$ cat src/rtl/corr_pkg.sv
// Shared types and constants for the correlator frame scheduler and its byte serializer.
package corr_pkg;

   // Integration sequencer states
   typedef enum logic [2:0] {
      INT_IDLE,
      INT_CLEAR,
      INT_INTEGRATE,
      INT_SETTLE,
      INT_SNAP
   } int_state_e;

   // Serializer states; each names the byte currently presented on tx_data
   typedef enum logic [2:0] {
      TX_IDLE,
      TX_HDR0,
      TX_HDR1,
      TX_BODY,
      TX_CSUM
   } tx_state_e;

   localparam logic [7:0] SYNC_BYTE_DEFAULT = 8'hA5;

   // Bytes on the wire for one frame: sync, count, payload bytes, checksum
   function automatic int unsigned frame_bytes(input int unsigned payload_size);
      return payload_size / 8 + 3;
   endfunction

endpackage

$ cat src/rtl/corr_frame_tx.sv
// Snapshot buffer plus valid/ready byte serializer for one correlator frame.
// The buffer is captured on load_i and then shifted out MSB byte first while
// the checksum is built from the bytes as they are placed on tx_data.
module corr_frame_tx
   import corr_pkg::*;
#(
   parameter int         PAYLOAD_SIZE = 96,
   parameter logic [7:0] SYNC_BYTE    = SYNC_BYTE_DEFAULT
) (
   input  logic                    clk,
   input  logic                    reset,
   input  logic                    load_i,
   input  logic [PAYLOAD_SIZE-1:0] payload_i,
   input  logic [7:0]              count_i,
   input  logic                    tx_ready_i,
   output logic [7:0]              tx_data_o,
   output logic                    tx_valid_o,
   output logic                    idle_o
);

   localparam int unsigned       NUM_BODY = frame_bytes(PAYLOAD_SIZE) - 3;
   localparam int                IDX_W    = $clog2(NUM_BODY + 1);
   localparam logic [IDX_W-1:0]  LAST_IDX = IDX_W'(NUM_BODY);

   tx_state_e               state_q;
   logic [PAYLOAD_SIZE-1:0] shadow_q;
   logic [7:0]              count_q;
   logic [7:0]              data_q;
   logic                    valid_q;
   logic [7:0]              csum_q;
   logic [IDX_W-1:0]        idx_q;

   logic                    xfer;
   logic                    launch;
   logic [7:0]              top_byte;

   assign xfer     = valid_q & tx_ready_i;
   assign top_byte = shadow_q[PAYLOAD_SIZE-1 -: 8];

   // The checksum handshake cycle counts as idle so a new snapshot can chain on directly
   assign idle_o = (state_q == TX_IDLE) || ((state_q == TX_CSUM) && xfer);
   assign launch = load_i && idle_o;

   assign tx_data_o  = data_q;
   assign tx_valid_o = valid_q;

   // Serializer: a launch captures the payload and presents sync; each accepted byte loads the next one
   always_ff @(posedge clk or negedge reset) begin
      if (!reset) begin
         state_q  <= TX_IDLE;
         shadow_q <= '0;
         count_q  <= '0;
         data_q   <= '0;
         valid_q  <= 1'b0;
         csum_q   <= '0;
         idx_q    <= '0;
      end else if (launch) begin
         state_q  <= TX_HDR0;
         shadow_q <= payload_i;
         count_q  <= count_i;
         data_q   <= SYNC_BYTE;
         valid_q  <= 1'b1;
         csum_q   <= '0;
         idx_q    <= '0;
      end else begin
         unique case (state_q)
            TX_HDR0: begin
               if (xfer) begin
                  data_q  <= count_q;
                  state_q <= TX_HDR1;
               end
            end
            TX_HDR1: begin
               if (xfer) begin
                  data_q   <= top_byte;
                  csum_q   <= top_byte;
                  shadow_q <= shadow_q << 8;
                  idx_q    <= IDX_W'(1);
                  state_q  <= TX_BODY;
               end
            end
            TX_BODY: begin
               if (xfer) begin
                  if (idx_q == LAST_IDX) begin
                     data_q  <= csum_q;
                     state_q <= TX_CSUM;
                  end else begin
                     data_q   <= top_byte;
                     csum_q   <= csum_q ^ top_byte;
                     shadow_q <= shadow_q << 8;
                     idx_q    <= idx_q + IDX_W'(1);
                  end
               end
            end
            TX_CSUM: begin
               if (xfer) begin
                  valid_q <= 1'b0;
                  state_q <= TX_IDLE;
               end
            end
            default: begin
               valid_q <= 1'b0;
               state_q <= TX_IDLE;
            end
         endcase
      end
   end

endmodule

$ cat src/rtl/corr_scheduler.sv
// Sequences one correlator through clear / integrate / settle / snapshot frames and
// hands each snapshot to the framed byte serializer, which runs while the next frame integrates.
module corr_scheduler
   import corr_pkg::*;
#(
   parameter int         PAYLOAD_SIZE  = 96,
   parameter int         SETTLE_CYCLES = 2,
   parameter logic [7:0] SYNC_BYTE     = SYNC_BYTE_DEFAULT
) (
   input  logic                    clk,
   input  logic                    reset,
   input  logic                    start,
   input  logic                    stop,
   input  logic                    continuous,
   input  logic [31:0]             integration_ticks,
   input  logic                    tick,
   input  logic [PAYLOAD_SIZE-1:0] pulses,
   output logic                    corr_enable,
   output logic                    corr_clear,
   output logic [7:0]              tx_data,
   output logic                    tx_valid,
   input  logic                    tx_ready,
   output logic                    busy,
   output logic [7:0]              frame_count,
   output logic                    overrun
);

   if (((PAYLOAD_SIZE % 8) != 0) || (PAYLOAD_SIZE < 8)) begin : g_bad_payload
      $error("corr_scheduler: PAYLOAD_SIZE must be a nonzero multiple of 8");
   end

   if (SETTLE_CYCLES < 1) begin : g_bad_settle
      $error("corr_scheduler: SETTLE_CYCLES must be at least 1");
   end

   localparam int               SET_W     = (SETTLE_CYCLES > 1) ? $clog2(SETTLE_CYCLES) : 1;
   localparam logic [SET_W-1:0] SET_LAST  = SET_W'(SETTLE_CYCLES - 1);

   int_state_e       state_q;
   logic [31:0]      n_q;
   logic [31:0]      n_d;
   logic [31:0]      tick_cnt_q;
   logic [31:0]      tick_cnt_d;
   logic [SET_W-1:0] settle_cnt_q;
   logic             continuous_q;
   logic             corr_enable_q;
   logic             corr_clear_q;
   logic [7:0]       frame_count_q;
   logic             overrun_q;

   logic             tx_idle;
   logic             snap_load;

   // A zero frame length would never complete, so it is run as a single tick
   assign n_d        = (integration_ticks == 32'd0) ? 32'd1 : integration_ticks;
   assign tick_cnt_d = tick_cnt_q + 32'd1;
   assign snap_load  = (state_q == INT_SNAP) && tx_idle;

   assign corr_enable = corr_enable_q;
   assign corr_clear  = corr_clear_q;
   assign frame_count = frame_count_q;
   assign overrun     = overrun_q;
   assign busy        = (state_q != INT_IDLE) || tx_valid;

   // Integration sequencer with registered correlator controls, frame counter and overrun flag
   always_ff @(posedge clk or negedge reset) begin
      if (!reset) begin
         state_q       <= INT_IDLE;
         n_q           <= '0;
         tick_cnt_q    <= '0;
         settle_cnt_q  <= '0;
         continuous_q  <= 1'b0;
         corr_enable_q <= 1'b0;
         corr_clear_q  <= 1'b0;
         frame_count_q <= '0;
         overrun_q     <= 1'b0;
      end else begin
         unique case (state_q)
            INT_IDLE: begin
               if (start && !stop) begin
                  state_q       <= INT_CLEAR;
                  continuous_q  <= continuous;
                  overrun_q     <= 1'b0;
                  corr_enable_q <= 1'b1;
                  corr_clear_q  <= 1'b1;
               end
            end
            INT_CLEAR: begin
               corr_clear_q <= 1'b0;
               if (stop) begin
                  state_q       <= INT_IDLE;
                  corr_enable_q <= 1'b0;
               end else begin
                  state_q    <= INT_INTEGRATE;
                  n_q        <= n_d;
                  tick_cnt_q <= '0;
               end
            end
            INT_INTEGRATE: begin
               if (stop) begin
                  state_q       <= INT_IDLE;
                  corr_enable_q <= 1'b0;
               end else if (tick) begin
                  tick_cnt_q <= tick_cnt_d;
                  if (tick_cnt_d == n_q) begin
                     state_q       <= INT_SETTLE;
                     corr_enable_q <= 1'b0;
                     settle_cnt_q  <= '0;
                  end
               end
            end
            INT_SETTLE: begin
               if (stop) begin
                  state_q <= INT_IDLE;
               end else if (settle_cnt_q == SET_LAST) begin
                  state_q <= INT_SNAP;
               end else begin
                  settle_cnt_q <= settle_cnt_q + SET_W'(1);
               end
            end
            INT_SNAP: begin
               frame_count_q <= frame_count_q + 8'd1;
               if (!tx_idle) begin
                  overrun_q <= 1'b1;
               end
               if (continuous_q && !stop) begin
                  state_q       <= INT_CLEAR;
                  corr_enable_q <= 1'b1;
                  corr_clear_q  <= 1'b1;
               end else begin
                  state_q <= INT_IDLE;
               end
            end
            default: begin
               state_q       <= INT_IDLE;
               corr_enable_q <= 1'b0;
               corr_clear_q  <= 1'b0;
            end
         endcase
      end
   end

   corr_frame_tx #(
      .PAYLOAD_SIZE (PAYLOAD_SIZE),
      .SYNC_BYTE    (SYNC_BYTE)
   ) u_frame_tx (
      .clk        (clk),
      .reset      (reset),
      .load_i     (snap_load),
      .payload_i  (pulses),
      .count_i    (frame_count_q),
      .tx_ready_i (tx_ready),
      .tx_data_o  (tx_data),
      .tx_valid_o (tx_valid),
      .idle_o     (tx_idle)
   );

endmodule

$ cat config.mk
export PLATFORM = ihp-sg13g2
export DESIGN_NAME = corr_scheduler
export DESIGN_NICKNAME = d
export VERILOG_FILES = /design/src/rtl/corr_pkg.sv /design/src/rtl/corr_frame_tx.sv /design/src/rtl/corr_scheduler.sv
export SDC_FILE = /design/constraint.sdc
export NUM_CORES = 1
export LEC_CHECK = 0
export BUFFER_PORTS_ARGS = -buffer_cell sg13g2_buf_4
export CAP_MARGIN = 10
export CORE_MARGIN = 24
export CORE_UTILIZATION = 55
export CTS_BUF_LIST = sg13g2_buf_8 sg13g2_buf_16
export CTS_CLUSTER_SIZE = 7
export DETAILED_ROUTE_END_ITERATION = 8
export GPL_TIMING_DRIVEN = 0
export PLACE_DENSITY = 0.81
export SYNTH_ARGS = -nofsm -noshare
export SYNTH_HDL_FRONTEND = slang
export SYNTH_SLANG_ARGS = --single-unit
export TNS_END_PERCENT = 5
$ cat constraint.sdc
create_clock -name clk -period 1.75 [get_ports clk]
set_input_delay 0.0875 -clock clk [delete_from_list [all_inputs] [get_ports clk]]
set_output_delay 0.0875 -clock clk [all_outputs]
set_load 0.1 [all_outputs]
$ cat ihp-sg13g2_excerpts/config.mk
# Some lines of ihp-sg13g2/config.mk
# The design's config.mk overrides what is set with ?=.
export DONT_USE_CELLS += \
sg13g2_lgcp_1 \
sg13g2_sighold \
sg13g2_slgcp_1 \
sg13g2_dfrbp_2
export IO_PLACER_V ?= Metal2
export IO_PLACER_H ?= Metal3
export MIN_ROUTING_LAYER    ?= Metal2
export MAX_ROUTING_LAYER    ?= Metal5
$ cat ihp-sg13g2_excerpts/tech.lef
# Some lines of ihp-sg13g2/lef/sg13g2_tech.lef
LAYER Metal1
  TYPE ROUTING ;
  DIRECTION HORIZONTAL ;
  PITCH 0.42 ;
  WIDTH 0.16 ;
END Metal1
LAYER Metal2
  TYPE ROUTING ;
  DIRECTION VERTICAL ;
  PITCH 0.48 ;
  WIDTH 0.20 ;
END Metal2
LAYER Metal3
  TYPE ROUTING ;
  DIRECTION HORIZONTAL ;
  PITCH 0.42 ;
  WIDTH 0.20 ;
END Metal3
LAYER Metal4
  TYPE ROUTING ;
  DIRECTION VERTICAL ;
  PITCH 0.48 ;
  WIDTH 0.20 ;
END Metal4
LAYER Metal5
  TYPE ROUTING ;
  DIRECTION HORIZONTAL ;
  PITCH 0.42 ;
  WIDTH 0.20 ;
END Metal5
# Some lines of ihp-sg13g2/lef/sg13g2_stdcell.lef
SITE CoreSite
  CLASS CORE ;
  SIZE 0.48 BY 3.78 ;
END CoreSite
$ cat ihp-sg13g2_excerpts/setRC.tcl
# Some lines of ihp-sg13g2/setRC.tcl
# Resistance in kohm and capacitance in pF, per um of wire. Final timing uses extracted values instead.
set_layer_rc -layer Metal2 -resistance 2.53519E-03 -capacitance 1.69121E-04
set_layer_rc -layer Metal3 -resistance 1.54329E-03 -capacitance 1.82832E-04
set_layer_rc -layer Metal4 -resistance 6.31424E-04 -capacitance 1.66454E-04
set_layer_rc -layer Metal5 -resistance 6.84051E-04 -capacitance 8.57431E-05
set_wire_rc -signal -resistance 2.07259E-03 -capacitance 1.73072E-04
set_wire_rc -clock -resistance 2.48603E-03 -capacitance 1.44812E-04
$ cat ihp-sg13g2_excerpts/cells.lib
/* An excerpt, not the whole library; the values are those that the flow read. It holds, for a
   selection of cell families, the type with the most instances after synthesis of run 1. Some cells
   of the worst setup path after synthesis of run 1 are included. Delay tables are given for some
   arcs of that path, cut to the rows and columns near its slews and loads. Where several tables fit
   an arc's edges, the slowest sets its delay; tables that set no delay on this path are left out.
   The other tables are samples, cut to their first index points. Other cells, attributes and tables
   are omitted. */
/* ihp-sg13g2/lib/sg13g2_stdcell_typ_1p20V_25C.lib */
library (sg13g2_stdcell_typ_1p20V_25C) {
  delay_model : table_lookup;
  capacitive_load_unit (1,pf);
  leakage_power_unit : "1pW";
  time_unit : "1ns";
  voltage_unit : "1V";
  nom_temperature : 25;
  nom_voltage : 1.2;
  operating_conditions (sg13g2_stdcell_typ_1p20V_25C) {
    process : 1;
    temperature : 25;
    voltage : 1.2;
  }
  power_lut_template (POWER_7x7ds1) {
    variable_1 : input_transition_time;
    variable_2 : total_output_net_capacitance;
  }
  lu_table_template (TIMING_DELAY_7x7ds1) {
    variable_1 : input_net_transition;
    variable_2 : total_output_net_capacitance;
  }
  power_lut_template (passive_POWER_7x1ds1) {
    variable_1 : input_transition_time;
  }
  cell (sg13g2_buf_2) {
    area : 9.072;
    pin (X) {
      direction : "output";
      function : "A";
      max_capacitance : 0.6;
      timing () {
        related_pin : "A";
        timing_sense : positive_unate;
        timing_type : combinational;
        cell_rise (TIMING_DELAY_7x7ds1) {
          index_1 ("0.0186, 0.0966, 0.174");
          index_2 ("0.001, 0.0468, 0.078, 0.1296");
          values ( \
            "0.0560683, 0.126202, 0.169967, 0.241918", \
            "0.0935084, 0.164723, 0.20844, 0.280341", \
            "0.117733, 0.190429, 0.234213, 0.306203" \
          );
        }
      }
    }
    pin (A) {
      direction : "input";
      capacitance : 0.00261926;
      rise_capacitance : 0.002663;
      fall_capacitance : 0.00257552;
    }
  }
  cell (sg13g2_dfrbpq_1) {
    area : 48.9888;
    cell_leakage_power : 510.516;
    pin (Q) {
      direction : "output";
      function : "IQ";
      max_capacitance : 0.3;
      timing () {
        related_pin : "CLK";
        timing_sense : non_unate;
        timing_type : rising_edge;
        cell_rise (TIMING_DELAY_7x7ds1) {
          index_1 ("0.0186, 0.0966");
          index_2 ("0.0648, 0.108, 0.18");
          values ( \
            "0.336742, 0.456284, 0.655461", \
            "0.374646, 0.494267, 0.693571" \
          );
        }
      }
    }
    pin (CLK) {
      direction : "input";
      capacitance : 0.00276968;
      rise_capacitance : 0.00296935;
      fall_capacitance : 0.00253673;
      internal_power () {
        rise_power (passive_POWER_7x1ds1) {
          index_1 ("0.0186, 0.0966");
          values ( \
            "0.0110468, 0.0106605" \
          );
        }
      }
    }
    pin (D) {
      direction : "input";
      capacitance : 0.00141962;
      rise_capacitance : 0.00140953;
      fall_capacitance : 0.00142972;
    }
    pin (RESET_B) {
      direction : "input";
      capacitance : 0.00508666;
      rise_capacitance : 0.00509659;
      fall_capacitance : 0.00507838;
    }
    ff (IQ,IQN) {
      clear : "RESET_B'";
      clocked_on : "CLK";
      next_state : "D";
    }
  }
  cell (sg13g2_mux2_1) {
    area : 18.144;
    cell_leakage_power : 246.339;
    pin (X) {
      direction : "output";
      function : "(!S*A0)+(S*A1)";
      max_capacitance : 0.3;
      timing () {
        related_pin : "A1";
        timing_sense : positive_unate;
        timing_type : combinational;
        cell_fall (TIMING_DELAY_7x7ds1) {
          index_1 ("0.0186, 0.0966");
          index_2 ("0.001, 0.0234");
          values ( \
            "0.0969935, 0.171768", \
            "0.128675, 0.204437" \
          );
        }
      }
      timing () {
        related_pin : "S";
        timing_sense : negative_unate;
        timing_type : combinational;
        when : "(A0 * !A1)";
        cell_fall (TIMING_DELAY_7x7ds1) {
          index_1 ("0.0966, 0.174, 0.3294");
          index_2 ("0.001, 0.0234");
          values ( \
            "0.171992, 0.237997", \
            "0.193266, 0.259153", \
            "0.223782, 0.289763" \
          );
        }
      }
      internal_power () {
        related_pin : "S";
        rise_power (POWER_7x7ds1) {
          index_1 ("0.0186, 0.0966");
          index_2 ("0.001, 0.0234, 0.039");
          values ( \
            "0.00907677, 0.00945737, 0.00948487", \
            "0.00898543, 0.00934673, 0.00940513" \
          );
        }
      }
    }
    pin (A0) {
      direction : "input";
      capacitance : 0.00278055;
      rise_capacitance : 0.00282301;
      fall_capacitance : 0.00273808;
    }
    pin (A1) {
      direction : "input";
      capacitance : 0.00288461;
      rise_capacitance : 0.0029269;
      fall_capacitance : 0.00284232;
    }
    pin (S) {
      direction : "input";
      capacitance : 0.00505031;
      rise_capacitance : 0.00509659;
      fall_capacitance : 0.00500403;
    }
  }
  cell (sg13g2_nand2_1) {
    area : 7.2576;
    pin (Y) {
      direction : "output";
      function : "!(A*B)";
      max_capacitance : 0.3;
      timing () {
        related_pin : "A";
        timing_sense : negative_unate;
        timing_type : combinational;
        cell_fall (TIMING_DELAY_7x7ds1) {
          index_1 ("0.3294, 0.6408");
          index_2 ("0.001, 0.0234");
          values ( \
            "0.083334, 0.257155", \
            "0.108238, 0.339725" \
          );
        }
      }
    }
    pin (A) {
      direction : "input";
      capacitance : 0.00288593;
      rise_capacitance : 0.00292764;
      fall_capacitance : 0.00284422;
    }
    pin (B) {
      direction : "input";
      capacitance : 0.00297812;
      rise_capacitance : 0.00309603;
      fall_capacitance : 0.0028602;
    }
  }
  cell (sg13g2_nand2b_1) {
    area : 9.072;
    pin (Y) {
      direction : "output";
      function : "!(!A_N*B)";
      max_capacitance : 0.3;
      timing () {
        related_pin : "A_N";
        timing_sense : positive_unate;
        timing_type : combinational;
        cell_fall (TIMING_DELAY_7x7ds1) {
          index_1 ("0.0966, 0.174, 0.3294");
          index_2 ("0.001, 0.0234, 0.039");
          values ( \
            "0.0948581, 0.191487, 0.25572", \
            "0.11484, 0.211766, 0.276001", \
            "0.142651, 0.240671, 0.305152" \
          );
        }
      }
    }
    pin (A_N) {
      direction : "input";
      capacitance : 0.00224218;
      rise_capacitance : 0.0022721;
      fall_capacitance : 0.00221226;
    }
    pin (B) {
      direction : "input";
      capacitance : 0.00302537;
      rise_capacitance : 0.00314371;
      fall_capacitance : 0.00290704;
    }
  }
  cell (sg13g2_nor2_1) {
    area : 7.2576;
    cell_leakage_power : 82.9235;
    pin (Y) {
      direction : "output";
      function : "!(A+B)";
      max_capacitance : 0.3;
    }
    pin (A) {
      direction : "input";
      capacitance : 0.00304068;
      rise_capacitance : 0.00301218;
      fall_capacitance : 0.00306918;
    }
    pin (B) {
      direction : "input";
      capacitance : 0.00291906;
      rise_capacitance : 0.00299277;
      fall_capacitance : 0.00284534;
    }
  }
  cell (sg13g2_nor2b_1) {
    area : 9.072;
    pin (Y) {
      direction : "output";
      function : "!(A+!B_N)";
      max_capacitance : 0.3;
      timing () {
        related_pin : "A";
        timing_sense : negative_unate;
        timing_type : combinational;
        cell_rise (TIMING_DELAY_7x7ds1) {
          index_1 ("0.0186, 0.0966");
          index_2 ("0.001, 0.0234");
          values ( \
            "0.035322, 0.168088", \
            "0.0582541, 0.20336" \
          );
        }
      }
    }
    pin (A) {
      direction : "input";
      capacitance : 0.00292348;
      rise_capacitance : 0.00299738;
      fall_capacitance : 0.00284958;
    }
    pin (B_N) {
      direction : "input";
      capacitance : 0.00226593;
      rise_capacitance : 0.00229613;
      fall_capacitance : 0.00223574;
    }
  }
  cell (sg13g2_o21ai_1) {
    area : 9.072;
    cell_leakage_power : 126.64;
    pin (Y) {
      direction : "output";
      function : "!((A1+A2)*B1)";
      max_capacitance : 0.3;
    }
    pin (A1) {
      direction : "input";
      capacitance : 0.00337155;
      rise_capacitance : 0.00346418;
      fall_capacitance : 0.00327892;
    }
    pin (A2) {
      direction : "input";
      capacitance : 0.0033406;
      rise_capacitance : 0.00352754;
      fall_capacitance : 0.00315366;
    }
    pin (B1) {
      direction : "input";
      capacitance : 0.00320963;
      rise_capacitance : 0.00329962;
      fall_capacitance : 0.00311964;
    }
  }
}
Yosys cells after proc, flatten, opt, wreduce, memory -nomap -nowiden
Index checks and enable logic that the tools add are counted.
{ "totals": {"register_bits": 208, "input_bits": 135, "word_cells": 144} }
{ "classes": {"n_addsub": 4, "n_eq_ne": 29, "n_mux": 59, "n_bitwise": 5, "n_reduce_logical": 31} }
{ "ops": {"columns": ["op", "n"], "rows": [
  ["two-way mux 96 bit", 4],
  ["case mux 96 bit (2 select lines)", 1],
  ["two-way mux 32 bit", 4],
  ["two-way mux 8 bit", 8],
  ["case mux 32 bit (2 select lines)", 1],
  ["two-way mux 3 bit", 12],
  ["adder 32 x 1 -> 32 bit (second input constant)", 1],
  ["equality test 32 bit", 1],
  ["logical NOT 32 bit", 1],
  ["case mux 8 bit (3 select lines)", 1],
  ["two-way mux 4 bit", 4],
  ["!= test 2 bit (second input constant)", 8],
  ["case mux 8 bit (2 select lines)", 1],
  ["AND reduction 4 bit", 4],
  ["!= test 3 x 1 -> 1 bit (second input constant)", 5],
  ["case mux 3 bit (5 select lines)", 1],
  ["two-way mux 1 bit", 14],
  ["equality test 3 x 2 -> 1 bit (second input constant)", 4],
  ["case mux 3 bit (4 select lines)", 1],
  ["AND reduction 5 bit", 2],
  ["!= test 3 bit (second input constant)", 3],
  ["adder 8 x 1 -> 8 bit (second input constant)", 1],
  ["case mux 4 bit (2 select lines)", 1],
  ["bitwise XOR 8 bit", 1],
  ["25 further kinds", 44]
]} }

Depth between registers and ports, before layout
Gate-level depths: netlist of run 1.
{ "depth": {"word_depth": 7, "mapped_depth": 11, "mapped_depth_nobuf": 7} }

By module
From an unflattened synthesis of run 1, not the netlist that was laid out.
{ "unflattened": {"hier_cells": 1166, "hier_area_um2": 20018.5} }
{ "modules_own_cells": {"columns": ["module", "instances", "cells_each", "area_each_um2", "seq_area_each_um2"], "rows": [
  ["corr_frame_tx", 1, 597, 11003.0, 6270.6],
  ["corr_scheduler", 1, 569, 9015.5, 3919.1]
]} }

Least setup slack after synthesis of run 1
No wires, ideal clock.
{ "synth_timing": {"path_type": "reg2reg", "startpoint": "register u_frame_tx.valid_q, in the netlist u_frame_tx.tx_valid_o", "endpoint": "register u_frame_tx.shadow_q[32]", "setup_ns": 0.122, "arrival_time_ns": 1.569, "required_ns": 1.628, "path_slack_ns": 0.059, "path_stages_with_launch": 9, "n_path_buf": 3, "path_cell_list": "dfrbpq_1 -> nand2_1 -> nand2b_1 -> nor2b_1 -> buf_2 -> buf_2 -> buf_2 -> mux2_1 -> mux2_1"} }
{ "synth_via": {"elab_chain_cells": 7, "elab_cells_between_ends": 11} }
{ "synth_lines": {"columns": ["item", "line", "rtl"], "rows": [
  ["from (decl)", "corr_frame_tx.sv:29", "logic valid_q;"],
  ["from (signal assigned)", "corr_frame_tx.sv:54", "valid_q <= 1'b0;"],
  ["from (signal assigned)", "corr_frame_tx.sv:62", "valid_q <= 1'b1;"],
  ["from (signal assigned)", "corr_frame_tx.sv:97", "valid_q <= 1'b0;"],
  ["bitwise AND 1 bit (*)", "corr_frame_tx.sv:37", "assign xfer = valid_q & tx_ready_i;"],
  ["logical AND 1 bit", "corr_frame_tx.sv:41", "assign idle_o = (state_q == TX_IDLE) || ((state_q == TX_CSUM) && xfer);"],
  ["logical OR 1 bit", "corr_frame_tx.sv:41", null],
  ["logical AND 1 bit", "corr_scheduler.sv:57", "assign snap_load = (state_q == INT_SNAP) && tx_idle;"],
  ["logical AND 1 bit", "corr_frame_tx.sv:42", "assign launch = load_i && idle_o;"],
  ["!= test 3 x 1 -> 1 bit (no line), or another cell as far along", null, null],
  ["AND reduction 4 bit (no line)", null, null],
  ["to (signal assigned)", "corr_frame_tx.sv:59", "shadow_q <= payload_i;"],
  ["to (signal assigned)", "corr_frame_tx.sv:77", "shadow_q <= shadow_q << 8;"],
  ["to (signal assigned)", "corr_frame_tx.sv:90", "shadow_q <= shadow_q << 8;"],
  ["to (decl)", "corr_frame_tx.sv:26", "logic [PAYLOAD_SIZE-1:0] shadow_q;"]
]} }
Every way passes the cells marked *; elsewhere a longest branch is shown, timed or not.
A chain may end at the register's enable or synchronous reset.

Worst setup path in the final report of run 1
{ "layout_timing": {"startpoint": "register tick_cnt_q[11]", "endpoint": "register state_q[0]"} }
{ "layout_via": {"elab_chain_cells": 4} }
{ "layout_lines": {"columns": ["item", "line", "rtl"], "rows": [
  ["from (decl)", "corr_scheduler.sv:42", "logic [31:0] tick_cnt_q;"],
  ["from (signal assigned)", "corr_scheduler.sv:104", "tick_cnt_q <= tick_cnt_d;"],
  ["adder 32 x 1 -> 32 bit", "corr_scheduler.sv:56", "assign tick_cnt_d = tick_cnt_q + 32'd1;"],
  ["equality test 32 bit", "corr_scheduler.sv:105", "if (tick_cnt_d == n_q) begin"],
  ["!= test 3 bit (no line)", null, null],
  ["AND reduction 4 bit (no line)", null, null],
  ["to (signal assigned)", "corr_scheduler.sv:106", "state_q <= INT_SETTLE;"],
  ["to (signal assigned)", "corr_scheduler.sv:114", "state_q <= INT_IDLE;"],
  ["to (signal assigned)", "corr_scheduler.sv:116", "state_q <= INT_SNAP;"],
  ["to (decl)", "corr_scheduler.sv:39", "int_state_e state_q;"]
]} }
Every way passes these cells.

Use of the excerpt's cells after synthesis of run 1
{ "synth_cell_usage": {"columns": ["cell_type", "n", "total_area_um2"], "rows": [
  ["mux2_1", 232, 4209.4],
  ["dfrbpq_1", 208, 10189.7],
  ["o21ai_1", 90, 816.5],
  ["nor2_1", 60, 435.5],
  ["nand2_1", 36, 261.3],
  ["nor2b_1", 21, 190.5],
  ["buf_2", 19, 172.4],
  ["nand2b_1", 19, 172.4],
  ["types not in the excerpt (25)", 352, 3704.0],
  ["total", 1037, 20151.6]
]} }

Cell delays on the worst setup path before layout of run 1
No wires, ideal clock.
{ "synth_launch": {"path_type": "reg2reg", "launch_clk_at_ns": 0.0000} }
{ "synth_arcs": {"columns": ["cell_type", "pins", "edge_in_out", "input_slew_ns", "load_cap_pF", "arc_delay_ns"], "rows": [
  ["dfrbpq_1", "CLK->Q", "rise->rise", 0.0000, 0.1090, 0.4500],
  ["nand2_1", "A->Y", "rise->fall", 0.4462, 0.0198, 0.2566],
  ["nand2b_1", "A_N->Y", "fall->fall", 0.2001, 0.0060, 0.1412],
  ["nor2b_1", "A->Y", "fall->rise", 0.0598, 0.0027, 0.0578],
  ["buf_2", "A->X", "rise->rise", 0.0492, 0.0217, 0.1027],
  ["buf_2", "A->X", "rise->rise", 0.0561, 0.0286, 0.1166],
  ["buf_2", "A->X", "rise->rise", 0.0694, 0.0510, 0.1571],
  ["mux2_1", "S->X", "rise->fall", 0.1128, 0.0028, 0.1819],
  ["mux2_1", "A1->X", "fall->fall", 0.0350, 0.0014, 0.1051]
]} }
{ "synth_path_end": {"arrival_time_ns": 1.5689, "required_ns": 1.6282, "path_slack_ns": 0.0594} }

==> qor.yml, run 1 <==
worst_setup_path:
  worst-path-buf-inv: 5
  cp_top_family: "simple AND/OR/NAND/NOR gates"
  startpoint: "tick_cnt_q[11]"
  end_kind: "register"
  worstPathCellList: "buf_8 > buf_4 > nand4_1 > buf_4 > nor4_2 > buf_1 > nor2b_2 > buf_8 > mux2_1 > o21ai_1 > nor4_2 > a21o_1"
  cp_slowest_cell: "nor4_2"
  critPathKind: "register to register"
  r2r_setup_slack_ns: -0.02
  cp_max_fo: 8
  rr_startpoint: "tick_cnt_q[11]"
  reg2reg_to: "state_q[0]"
  start_kind: "register"
  cp.arrival_ns: 1.94
  required_ns: 1.92
  max_stage_delay_ns: 0.20
  rr_worst_depth: 12
yosys:
  synthTopCellsByArea: "dfrbpq_1 51%, mux2_1 21%, o21ai_1 4.1%"
  synth_seq_cells: 208
  ys_seq_area_share_pct: 50.6
  yosysTopAreaCell: "dfrbpq_1"
  avgSynthCellArea_um2: 19.4
  syn_nets: 1172
  syn_area_um2: 20200
  dominantRegCellSynth: "dfrbpq_1"
  synth_top_area_share_pct: 50.6
  syn_inst: 1037
  yosysWarnings: 1
  yosysUniqueCellTypes: 33
clocking:
  insertion_delay_ns: 0.29
  tritoncts: "built"
  cts_buffers: 39
  ctsHtreeMaxLevel: 3
  clockBufferDepth: 3
  cts-root-buf: "buf_8"
  clock_sinks: 208
  clk_pin_slew_ns: 0.02
routing:
  antenna_left: 0
  route.metal3.wl_um: 20600
  vias_per_cell: 6.49
  num_vias: 9611
  post_drt_wl_per_cell_um: 33.3
  drt_first_pass_iters: 4
  drc: 0
  wl_metal2_um: 25700
  metal4_length_um: 2820
  drt-initial-drc-count: 609
  routed_wl_um: 49300
pwr:
  leakagePower_nw: 786
  power_density_nw_per_um2: 578
  ir_worst_vdd_mv: 8.38
  finalPower_mw: 15.9
hold_path:
  hold-path-endpoint: "continuous_q"
  holdPathStages: 3
  hold_path.class: "input port to register"
  hold_path_startpoint: "start"
timing:
  maxSlewViolCount: 0
  setup_viol: 2
  whs_ns: 0.0722
  fin_ws_ns: -0.0204
  drv_fanout: 0
  rsz0062_at_grt: "true"
  fmax_ghz: 0.565
  min_period_over_period_pct: 101
  finalCriticalPeriod_ns: 1.77
  worstMarginPinSlew_ns: 0.620
  finalHoldViolCount: 0
  fin_skew_ns: 0.00804
  slew_headroom_pct: 75.3
  fin_setup_tns_ns: -0.0239
die:
  die_w_um: 239
  start_util_pct: 57.0
  dieArea_um2: 57300
  core.rowCount: 49
  tap_cells: 0
  core-area_um2: 35400
  die_y_um: 239
  io_pins: 156
global_routing:
  grt_pass1_wl_um: 73900
  overflow: 0
  grt_max_degree: 9
  antenna_found_initial: 0
  grt.total_usage_pct: 11.1
  grt_pass1_vias: 9685
final_layout:
  final_nets: 1614
  n_fill_cell: 1227
  multi_input_comb_area_um2: 8970
  drive_above_1_share_pct: 20.9
  syn2layout_area_growth_pct: 36.8
  regArea_um2: 10200
  fin_util_pct: 77.9
  num_antenna_cells: 0
placed_design:
  hpwl_um: 34900
  gp_congestion: 0.542
  port_buffers: 154
status:
  status: "finished, violations left"
  violations: "negative setup slack"
flow_run:
  drv_cap: 0
==> registers in the layout (all words and copies together) (netlist names) <==
signal                 cells
u_frame_tx.shadow_q       96
n_q                       32
tick_cnt_q                32
frame_count                8
u_frame_tx.count_q         8
u_frame_tx.csum_q          8
u_frame_tx.tx_data_o       8
u_frame_tx.idx_q           4
state_q                    3
u_frame_tx.state_q         3
continuous_q               1
corr_clear                 1
corr_enable                1
overrun                    1
settle_cnt_q               1
u_frame_tx.tx_valid_o      1
==> through the flow <==
step	worst slack (ns)	instance area, µm²	instances
2_1_floorplan	0.0594	20200	1037
5_1_grt	-0.181	27600	1480
6_report	-0.0204	27600	1480
4_1_cts	-0.0602	27200	1470
3_5_place_dp	-0.656	23100	1285
3_3_place_gp	-0.119	22400	1191
==> cell usage after synthesis (8+ instances only) <==
cell type and count:
nor2_1 60, buf_1 54, nand4_1 21, dfrbpq_1 208, nor3_1 21, o21ai_1 90
buf_2 19, xnor2_1 25, nor4_1 16, a21oi_1 45, inv_1 28, nand2_1 36
nand3_1 36, nor2b_1 21, nand2b_1 19, xor2_1 12, buf_8 11, a21o_1 8
and2_1 11, mux2_1 232, a22oi_1 26
==> cell usage in the layout, fill, tap and decap left out, types with 35 or more instances in the layout <==
cell           count
buf_2             45
buf_4            171
buf_16            35
nor2_1            56
dlygate4sd3_1    130
a21oi_1           45
o21ai_1           90
mux2_1           232
dfrbpq_1         206
buf_1            116
nand3_1           36
==> cell families (layout without fill, tap and decap cells) <==
kind of cell / Yosys count / count (layout) / share of synthesized area [%]
AND/OR/NAND/NOR: 272 / 272 / 12.6
multiplexers: 232 / 232 / 20.9
flip-flops: 208 / 208 / 50.6
AO/OA/AOI/OAI: 171 / 171 / 8.13
buffers and inverters: 117 / 560 / 5.20
XOR/XNOR: 37 / 37 / 2.67
==> routing by layer <==
layer / share of wire, % / global-route usage (%) / vias to the layer above
Metal2: 52 / 28.2 / 4438
Metal1: - / - / 4756
Metal4: 5.7 / 0.428 / 8
Metal5: 0.39 / 0.150 / -
Metal3: 42 / 16.8 / 409
==> report_power, final <==
group	total [mW]	switching [mW]	internal (mW)
sequential	8.59	0.549	8.04
combinational	2.80	1.22	1.57
clock	4.55	1.52	3.03
total	15.9	3.30	12.6
==> worst reg2reg max path, stage by stage, from the launching register on <==
cell,delay [ns]
dfrbpq_1,0.18
buf_8,0.07
buf_4,0.11
nand4_1,0.13
buf_4,0.12
nor4_2,0.18
buf_1,0.11
nor2b_2,0.11
buf_8,0.09
mux2_1,0.10
o21ai_1,0.09
nor4_2,0.20
a21o_1,0.15
==> how the worst max path moves through the flow <==
stage,endpoint,slack [ns],cells past startpoint
after floorplan,u_frame_tx.shadow_q[32],0.06,8
after global placement,settle_cnt_q,-0.12,9
after detailed placement,u_frame_tx.shadow_q[47],-0.66,15
after CTS,state_q[0],-0.06,10
after global routing,state_q[0],-0.18,9
final,state_q[0],-0.02,12
==> what timing repair did <==
item / 4_1_cts / 5_1_grt
setup endpoints to repair: 142 / 132
hold endpoints to repair: 130 / 0
gates resized for setup: 61 / 48
setup buffers: 13 / 10
hold buffers: 130 / 0
pin swaps: 18 / 17
==> final cells by class <==
class / instances / share of cell area (%)
buffer: 89 / 3.63
clock buffer: 41 / 6.03
clock inverter: 1 / 0.0263
inverter: 28 / 0.553
multi-input combinational: 712 / 32.5
sequential: 208 / 37.0
timing repair buffer: 401 / 20.2
Note: power is estimated with default switching activity, not from simulation.
==> run 2, diff against run 1 <==
SETUP_SLACK_MARGIN = 0.15   (was not set)
==> qor.yml, run 2 (same netlist as run 1, synthesis figures left out) <==
die:
  io_pins: 156  # unchanged
  core.rowCount: 49  # unchanged
  core-area_um2: 35400  # unchanged
  die_y_um: 239  # unchanged
  dieArea_um2: 57300  # unchanged
  start_util_pct: 57.0  # unchanged
  die_w_um: 239  # unchanged
  tap_cells: 0  # unchanged
routing:
  antenna_left: 0  # unchanged
  drt-initial-drc-count: 811  # was 609
  drt_first_pass_iters: 5  # was 4
  num_vias: 9867  # was 9611
  routed_wl_um: 51100  # was 49300 µm
  vias_per_cell: 6.57  # was 6.49
  drc: 0  # unchanged
  post_drt_wl_per_cell_um: 34.1  # was 33.3 µm
global_routing:
  grt.total_usage_pct: 11.1  # about the same
  grt_pass1_vias: 9826  # was 9685
  grt_pass1_wl_um: 74200  # was 73900 µm
  overflow: 0  # unchanged
  antenna_found_initial: 0  # unchanged
  grt_max_degree: 9  # unchanged
pwr:
  power_density_nw_per_um2: 568  # was 578 nW/µm²
  leakagePower_nw: 775  # was 786 nW
  swShare_pct: 20.7  # about the same
  p_seq_share_pct: 53.8  # was 53.9%
  clkPwrFrac_pct: 28.4  # was 28.6%
  internal_power_mw: 12.7  # was 12.6 mW
  power_switching_mw: 3.31  # was 3.30 mW
  ir_worst_vdd_mv: 6.86  # was 8.38 mV
  combPwrFrac_pct: 17.8  # was 17.5%
timing:
  min_period_over_period_pct: 103  # was 101%
  setup_viol: 3  # was 2
  drv_fanout: 0  # unchanged
  worstMarginPinSlew_ns: 0.573  # was 0.620 ns
  maxSlewViolCount: 0  # unchanged
  finalCriticalPeriod_ns: 1.81  # was 1.77 ns
  whs_ns: 0.0309  # was 0.0722 ns
  fmax_ghz: 0.553  # was 0.565 GHz
  finalHoldViolCount: 0  # unchanged
  fin_ws_ns: -0.0580  # was -0.0204 ns
  fin_skew_ns: 0.00701  # was 0.00804 ns
  rsz0062_at_grt: "true"  # unchanged
  slew_headroom_pct: 77.2  # was 75.3%
final_layout:
  num_antenna_cells: 0  # unchanged
  top_register: "u_frame_tx.shadow_q"  # unchanged
  most-common-layout-cells: "232 x mux2_1, 204 x dfrbpq_1, 178 x buf_4, 128 x dlygate4sd3_1, 124 x buf_1"  # was 232 x mux2_1, 206 x dfrbpq_1, 171 x buf_4, 130 x dlygate4sd3_1, 116 x buf_1
  syn2layout_area_growth_pct: 39.6  # was 36.8%
  largest_reg_flops: 96  # unchanged
  final_nets: 1632  # was 1614
  top_regs: "u_frame_tx.shadow_q x96, n_q x32, tick_cnt_q x32"  # unchanged
  multi_input_comb_area_um2: 9020  # was 8970 µm²
  final_area_um2: 28100  # was 27600 µm²
  regArea_um2: 10200  # about the same
  n_fill_cell: 1149  # was 1227
  final_common_cell: "mux2_1"  # unchanged
  drive_above_1_share_pct: 22.3  # was 20.9%
hold_path:
  hold_path.class: "input port to register"  # unchanged
clocking:
  cts-root-buf: "buf_8"  # unchanged
  tritoncts: "built"  # unchanged
  clockBufferDepth: 3  # unchanged
  insertion_delay_ns: 0.29  # about the same
  ctsHtreeMaxLevel: 3  # unchanged
  clk_pin_slew_ns: 0.03  # was 0.02 ns
  clock_sinks: 208  # unchanged
  cts_buffers: 39  # unchanged
worst_setup_path:
  start_kind: "register"  # unchanged
  end_kind: "register"  # unchanged
  cp.arrival_ns: 1.98  # was 1.94 ns
  required_ns: 1.92  # about the same
  critPathKind: "register to register"  # unchanged
  cp_max_fo: 5  # was 8
placed_design:
  port_buffers: 154  # unchanged
  hpwl_um: 34300  # was 34900 µm
  place_area_um2: 23100  # about the same
  gp_congestion: 0.539  # was 0.542
flow_run:
  drv_cap: 0  # unchanged
status:
  violations: "negative setup slack"  # unchanged
  status: "finished, violations left"  # unchanged
==> run 2: changes by cell type in the layout (fill, tap and decap cells not counted), sizes merged <==
cell	previous run	this run
dlygate4sd3	130	128
inv	29	32
buf	401	421
==> run 2: per-stage QoR <==
stage	utilization [%]	setup TNS [ns]	std cells	setup WS, ns	total power [mW]
final	79.5	-0.107	1501	-0.0580	16.0
after detailed placement	65.2	-41.32	1284	-0.680	11.1
after floorplan	-	0	1037	0.212	10.2
after global routing	79.5	-0.465	1501	-0.175	16.4
after CTS	77.7	-0.113	1470	-0.0561	15.8
after global placement	63.3	-0.297	1191	-0.114	10.9
==> run 2: area by class of cell <==
class	count	area share, %
clock buffer	41	5.92
multi-input combinational	712	32.1
sequential	208	36.3
clock inverter	4	0.0839
buffer	89	4.05
inverter	28	0.555
timing repair buffer	419	21.1
==> run 2: path summary, 6_finish.rpt <==
check / slack, ns / cells past startpoint / end / startpoint
hold reg to reg: 0.28 / 2 / u_frame_tx.count_q[2] / u_frame_tx.count_q[2]
max in group asynchronous: 0.60 / 6 / frame_count[6] / reset
hold / removal: 0.03 / 2 / u_frame_tx.shadow_q[95] / pulses[95]
setup / recovery: -0.06 / 13 / state_q[0] / tick_cnt_q[5]
min in group asynchronous: 0.36 / 3 / u_frame_tx.shadow_q[94] / reset
setup reg to reg: -0.06 / 13 / state_q[0] / tick_cnt_q[5]
==> run 2: timing repair <==
| action | 4_1_cts | 5_1_grt |
|---|---|---|
| endpoints found under the setup margin | 148 | 146 |
| resized for setup | 111 | 61 |
| hold buffers | 126 | 2 |
| setup buffers | 15 | 29 |
| pin swaps | 19 | 31 |
| hold endpoints to repair | 126 | 2 |
==> run 2: critical path, stage by stage (launching register included) <==
cell and delay [ns]:
dfrbpq_1 0.18, buf_8 0.08, buf_16 0.06, nand4_1 0.12, buf_4 0.13, nor4_2 0.21, buf_1 0.12, nor2b_2 0.12
buf_8 0.08, mux2_1 0.15, o21ai_1 0.15, nor4_2 0.07, buf_2 0.10, a21o_1 0.11
==> run 2: power by group through the flow <==
stage                     combinational, mW  clock [mW]  sequential (mW)
after floorplan                        1.59           0             8.65
after global placement                 2.34           0             8.58
after detailed placement               2.47           0             8.60
after CTS                              2.71        4.52             8.56
after global routing                   3.04        4.72             8.69
final                                  2.84        4.54             8.60
==> run 2: metal layers <==
layer | wire length (µm) | global-route usage, % | part of all wire, % | vias to the layer above
Metal1 | - | - | - | 4785
Metal4 | 3080 | 0.639 | 6.0 | 4
Metal3 | 21100 | 16.8 | 41 | 424
Metal2 | 26900 | 28.4 | 53 | 4654
Metal5 | 38 | 0 | 0.074 | -
==> run 3, diff against run 2 <==
SYNTH_HIERARCHICAL = 1   (was not set)
==> qor.yml, run 3 <==
status:
  status: "finished, violations left"  # unchanged
  violations: "negative setup slack"  # unchanged
die:
  dieArea_um2: 57000  # was 57300 µm²
  tap_cells: 0  # unchanged
  io_pins: 156  # unchanged
  core-area_um2: 35300  # was 35400 µm²
  core.rowCount: 49  # unchanged
  die_w_um: 239  # about the same
  start_util_pct: 56.7  # was 57.0%
  die_y_um: 239  # about the same
pwr:
  power_switching_mw: 4.41  # was 3.31 mW
  ir_worst_vdd_mv: 20.3  # was 6.86 mV
  power_density_nw_per_um2: 655  # was 568 nW/µm²
  p_seq_share_pct: 52.6  # was 53.8%
  swShare_pct: 24.5  # was 20.7%
  internal_power_mw: 13.6  # was 12.7 mW
  clkPwrFrac_pct: 25.4  # was 28.4%
  combPwrFrac_pct: 21.9  # was 17.8%
  leakagePower_nw: 808  # was 775 nW
yosys:
  avgSynthCellArea_um2: 17.2  # was 19.4 µm²
  syn_inst: 1166  # was 1037
  dominantRegCellSynth: "dfrbpq_1"  # unchanged
  post-synth-top-count-cell: "dfrbpq_1"  # was mux2_1
  ys_seq_area_share_pct: 50.9  # was 50.6%
  synthTopCellsByArea: "dfrbpq_1 51%, o21ai_1 8.5%, a22oi_1 4.9%"  # was dfrbpq_1 51%, mux2_1 21%, o21ai_1 4.1%
  synth_top_cells_by_count: "208 x dfrbpq_1, 188 x o21ai_1, 122 x inv_1"  # was 232 x mux2_1, 208 x dfrbpq_1, 90 x o21ai_1
  synth_seq_cells: 208  # unchanged
  syn_area_um2: 20000  # was 20200 µm²
  syn_nets: 1301  # was 1172
  yosysWarnings: 4  # was 1
  synth_top_area_share_pct: 50.9  # was 50.6%
  yosysTopAreaCell: "dfrbpq_1"  # unchanged
  yosysUniqueCellTypes: 35  # was 33
global_routing:
  grt.total_usage_pct: 11.4  # was 11.1%
  grt_pass1_vias: 10500  # was 9826
  overflow: 0  # unchanged
  use_metal3_pct: 17.0  # was 16.8%
  grt_pass1_wl_um: 76700  # was 74200 µm
  grt_use_metal2_pct: 29.4  # was 28.4%
  antenna_found_initial: 0  # unchanged
  gr-max-usage-layer: "Metal2"  # unchanged
  grt_max_degree: 9  # unchanged
  grt_use_metal4_pct: 0.535  # was 0.639%
worst_setup_path:
  start_kind: "register"  # unchanged
  max_stage_delay_ns: 0.30  # was 0.21 ns
  cp.arrival_ns: 2.23  # was 1.98 ns
  end_kind: "register"  # unchanged
  cp_max_fo: 8  # was 5
  worstPathCellList: "buf_1 > buf_1 > nand4_1 > nor2_1 > and2_2 > mux2_1 > a221oi_1 > and2_1 > nand4_1 > buf_4 > a22oi_1"  # was buf_8 > buf_16 > nand4_1 > buf_4 > nor4_2 > buf_1 > nor2b_2 > buf_8 > mux2_1 > o21ai_1 > nor4_2 > buf_2 > a21o_1
  required_ns: 1.90  # was 1.92 ns
  critPathKind: "register to register"  # unchanged
  cp_slowest_cell: "nor2_1"  # was nor4_2
  worst-path-buf-inv: 3  # was 6
  cp_top_family: "simple AND/OR/NAND/NOR gates"  # was buffers and inverters
final_layout:
  final_area_um2: 27400  # was 28100 µm²
  regArea_um2: 10200  # about the same
  largest_reg_flops: 96  # unchanged
  multi_input_comb_area_um2: 7900  # was 9020 µm²
  syn2layout_area_growth_pct: 37.0  # was 39.6%
  stdcell_count: 1584  # was 1501
  n_fill_cell: 1219  # was 1149
  final_common_cell: "dfrbpq_1"  # was mux2_1
  top_regs: "u_frame_tx/shadow_q x96, n_q x32, tick_cnt_q x32"  # was u_frame_tx.shadow_q x96, n_q x32, tick_cnt_q x32
  top_register: "u_frame_tx/shadow_q"  # was u_frame_tx.shadow_q
  final_nets: 1715  # was 1632
  drive_above_1_share_pct: 24.0  # was 22.3%
  num_antenna_cells: 0  # unchanged
  most-common-layout-cells: "205 x dfrbpq_1, 188 x o21ai_1, 176 x buf_4, 124 x inv_1, 110 x buf_1"  # was 232 x mux2_1, 204 x dfrbpq_1, 178 x buf_4, 128 x dlygate4sd3_1, 124 x buf_1
timing:
  setup_viol: 4  # was 3
  slew_headroom_pct: 84.1  # was 77.2%
  fin_ws_ns: -0.328  # was -0.0580 ns
  maxSlewViolCount: 0  # unchanged
  fmax_ghz: 0.481  # was 0.553 GHz
  drv_fanout: 0  # unchanged
  finalCriticalPeriod_ns: 2.08  # was 1.81 ns
  rsz0062_at_grt: "true"  # unchanged
  min_period_over_period_pct: 119  # was 103%
  fin_skew_ns: 0.00888  # was 0.00701 ns
  finalHoldViolCount: 0  # unchanged
  worstMarginPinSlew_ns: 0.399  # was 0.573 ns
flow_run:
  drv_cap: 0  # unchanged
clocking:
  cts-root-buf: "buf_8"  # unchanged
  clock_sinks: 208  # unchanged
  cts_buffers: 39  # unchanged
  tritoncts: "built"  # unchanged
  ctsHtreeMaxLevel: 3  # unchanged
  clockBufferDepth: 3  # unchanged
  insertion_delay_ns: 0.29  # about the same
  clk_pin_slew_ns: 0.03  # about the same
routing:
  vias_per_cell: 6.85  # was 6.57
  post_drt_wl_per_cell_um: 33.8  # was 34.1 µm
  drt-initial-drc-count: 1026  # was 811
  drt_first_pass_iters: 5  # unchanged
  routed_wl_um: 53500  # was 51100 µm
  antenna_left: 0  # unchanged
  drc: 0  # unchanged
  num_vias: 10900  # was 9867
placed_design:
  place_area_um2: 23000  # was 23100 µm²
  port_buffers: 154  # unchanged
  place_ws_ns: -0.850  # was -0.680 ns
  dp.cells: 1421  # was 1284
  hpwl_um: 35200  # was 34300 µm
  gp_congestion: 0.545  # was 0.539
hold_path:
  hold_path.class: "input port to register"  # unchanged
## run 3: cell types whose count changed in the layout (fill, tap and decap cells not counted), moves of 10 or more
cell	delta
mux2_1	-183
o21ai_1	+98
inv_1	+95
a22oi_1	+64
dlygate4sd3_1	-52
buf_16	+23
buf_2	+18
nand2_1	+17
buf_1	-14
buf_8	-13
nand2_2	+12
a221oi_1	+10
## run 3: path summary, 6_finish.rpt
| kind | startpoint | endpoint | slack [ns] | cells past startpoint |
|---|---|---|---|---|
| worst max-delay path | tick_cnt_q[16] | state_q[0] | -0.33 | 11 |
| worst min-delay path | pulses[30] | u_frame_tx/shadow_q[30] | 0.02 | 3 |
| max in group asynchronous | reset | u_frame_tx/tx_valid_o | 0.56 | 6 |
| worst min register to register | u_frame_tx/shadow_q[73] | u_frame_tx/shadow_q[73] | 0.30 | 2 |
| min in group asynchronous | reset | u_frame_tx/shadow_q[95] | 0.42 | 3 |
| worst max register to register | tick_cnt_q[16] | state_q[0] | -0.33 | 11 |
## run 3: logic make-up (layout without fill, tap and decap cells)
group	count (synthesis)	in the layout	synth area share (%)
and+or+nand+nor	300	300	13.6
buffers and inverters	217	635	10.3
DFF	208	208	50.9
muxes	57	57	5.24
xor gates and xnor gates	45	45	3.26
AOI/OAI and AO/OA	339	339	16.6
## run 3: timing repair
| action | CTS | global route |
|---|---|---|
| hold endpoints to repair | 73 | 3 |
| endpoints found under the setup margin | 176 | 136 |
| pin swaps | 17 | 53 |
| hold buffers | 73 | 3 |
| resized for setup | 88 | 99 |
| setup buffers | 26 | 16 |
## run 3: worst register-to-register path, stage by stage, from the launching register on
cell      delay [ns]
dfrbpq_1        0.17
buf_1           0.08
buf_1           0.17
nand4_1         0.21
nor2_1          0.30
and2_2          0.20
mux2_1          0.19
a221oi_1        0.15
and2_1          0.12
nand4_1         0.13
buf_4           0.13
a22oi_1         0.10
## run 3: final cells by class
cell class / count / area share [%]
Timing Repair Buffer: 373 / 19.3
Buffer: 95 / 6.13
Clock buffer: 41 / 6.06
Inverter: 122 / 2.43
Multi-Input combinational cell: 741 / 28.8
Sequential cell: 208 / 37.2
Clock inverter: 4 / 0.0860
## run 3: layer usage
layer	wire length (µm)	share of wire [%]
Metal5	189	0.35
Metal4	4540	8.5
Metal3	21800	41
Metal2	27000	51
## run 3: through the flow
stage | TNS [ns] | utilization, % | power [mW] | hold WS [ns]
after global placement | -2.12 | 63.2 | 12.5 | 0.249
after CTS | -0.846 | 75.1 | 17.6 | 0.0000688
after global routing | -1.91 | 77.7 | 18.5 | 0.00150
after detailed placement | -62.44 | 65.2 | 12.8 | 0.253
after floorplan | 0 | - | 11.6 | 0.183
final | -1.26 | 77.7 | 18.0 | 0.0197
## run 3: power by group through the flow
stage	Combinational [mW]	Clock (mW)	Sequential [mW]
3_3_place_gp	3.16	0	9.38
3_5_place_dp	3.36	0	9.42
4_1_cts	3.64	4.53	9.39
6_report	3.94	4.57	9.46
2_1_floorplan	2.08	0	9.53
5_1_grt	4.22	4.74	9.58
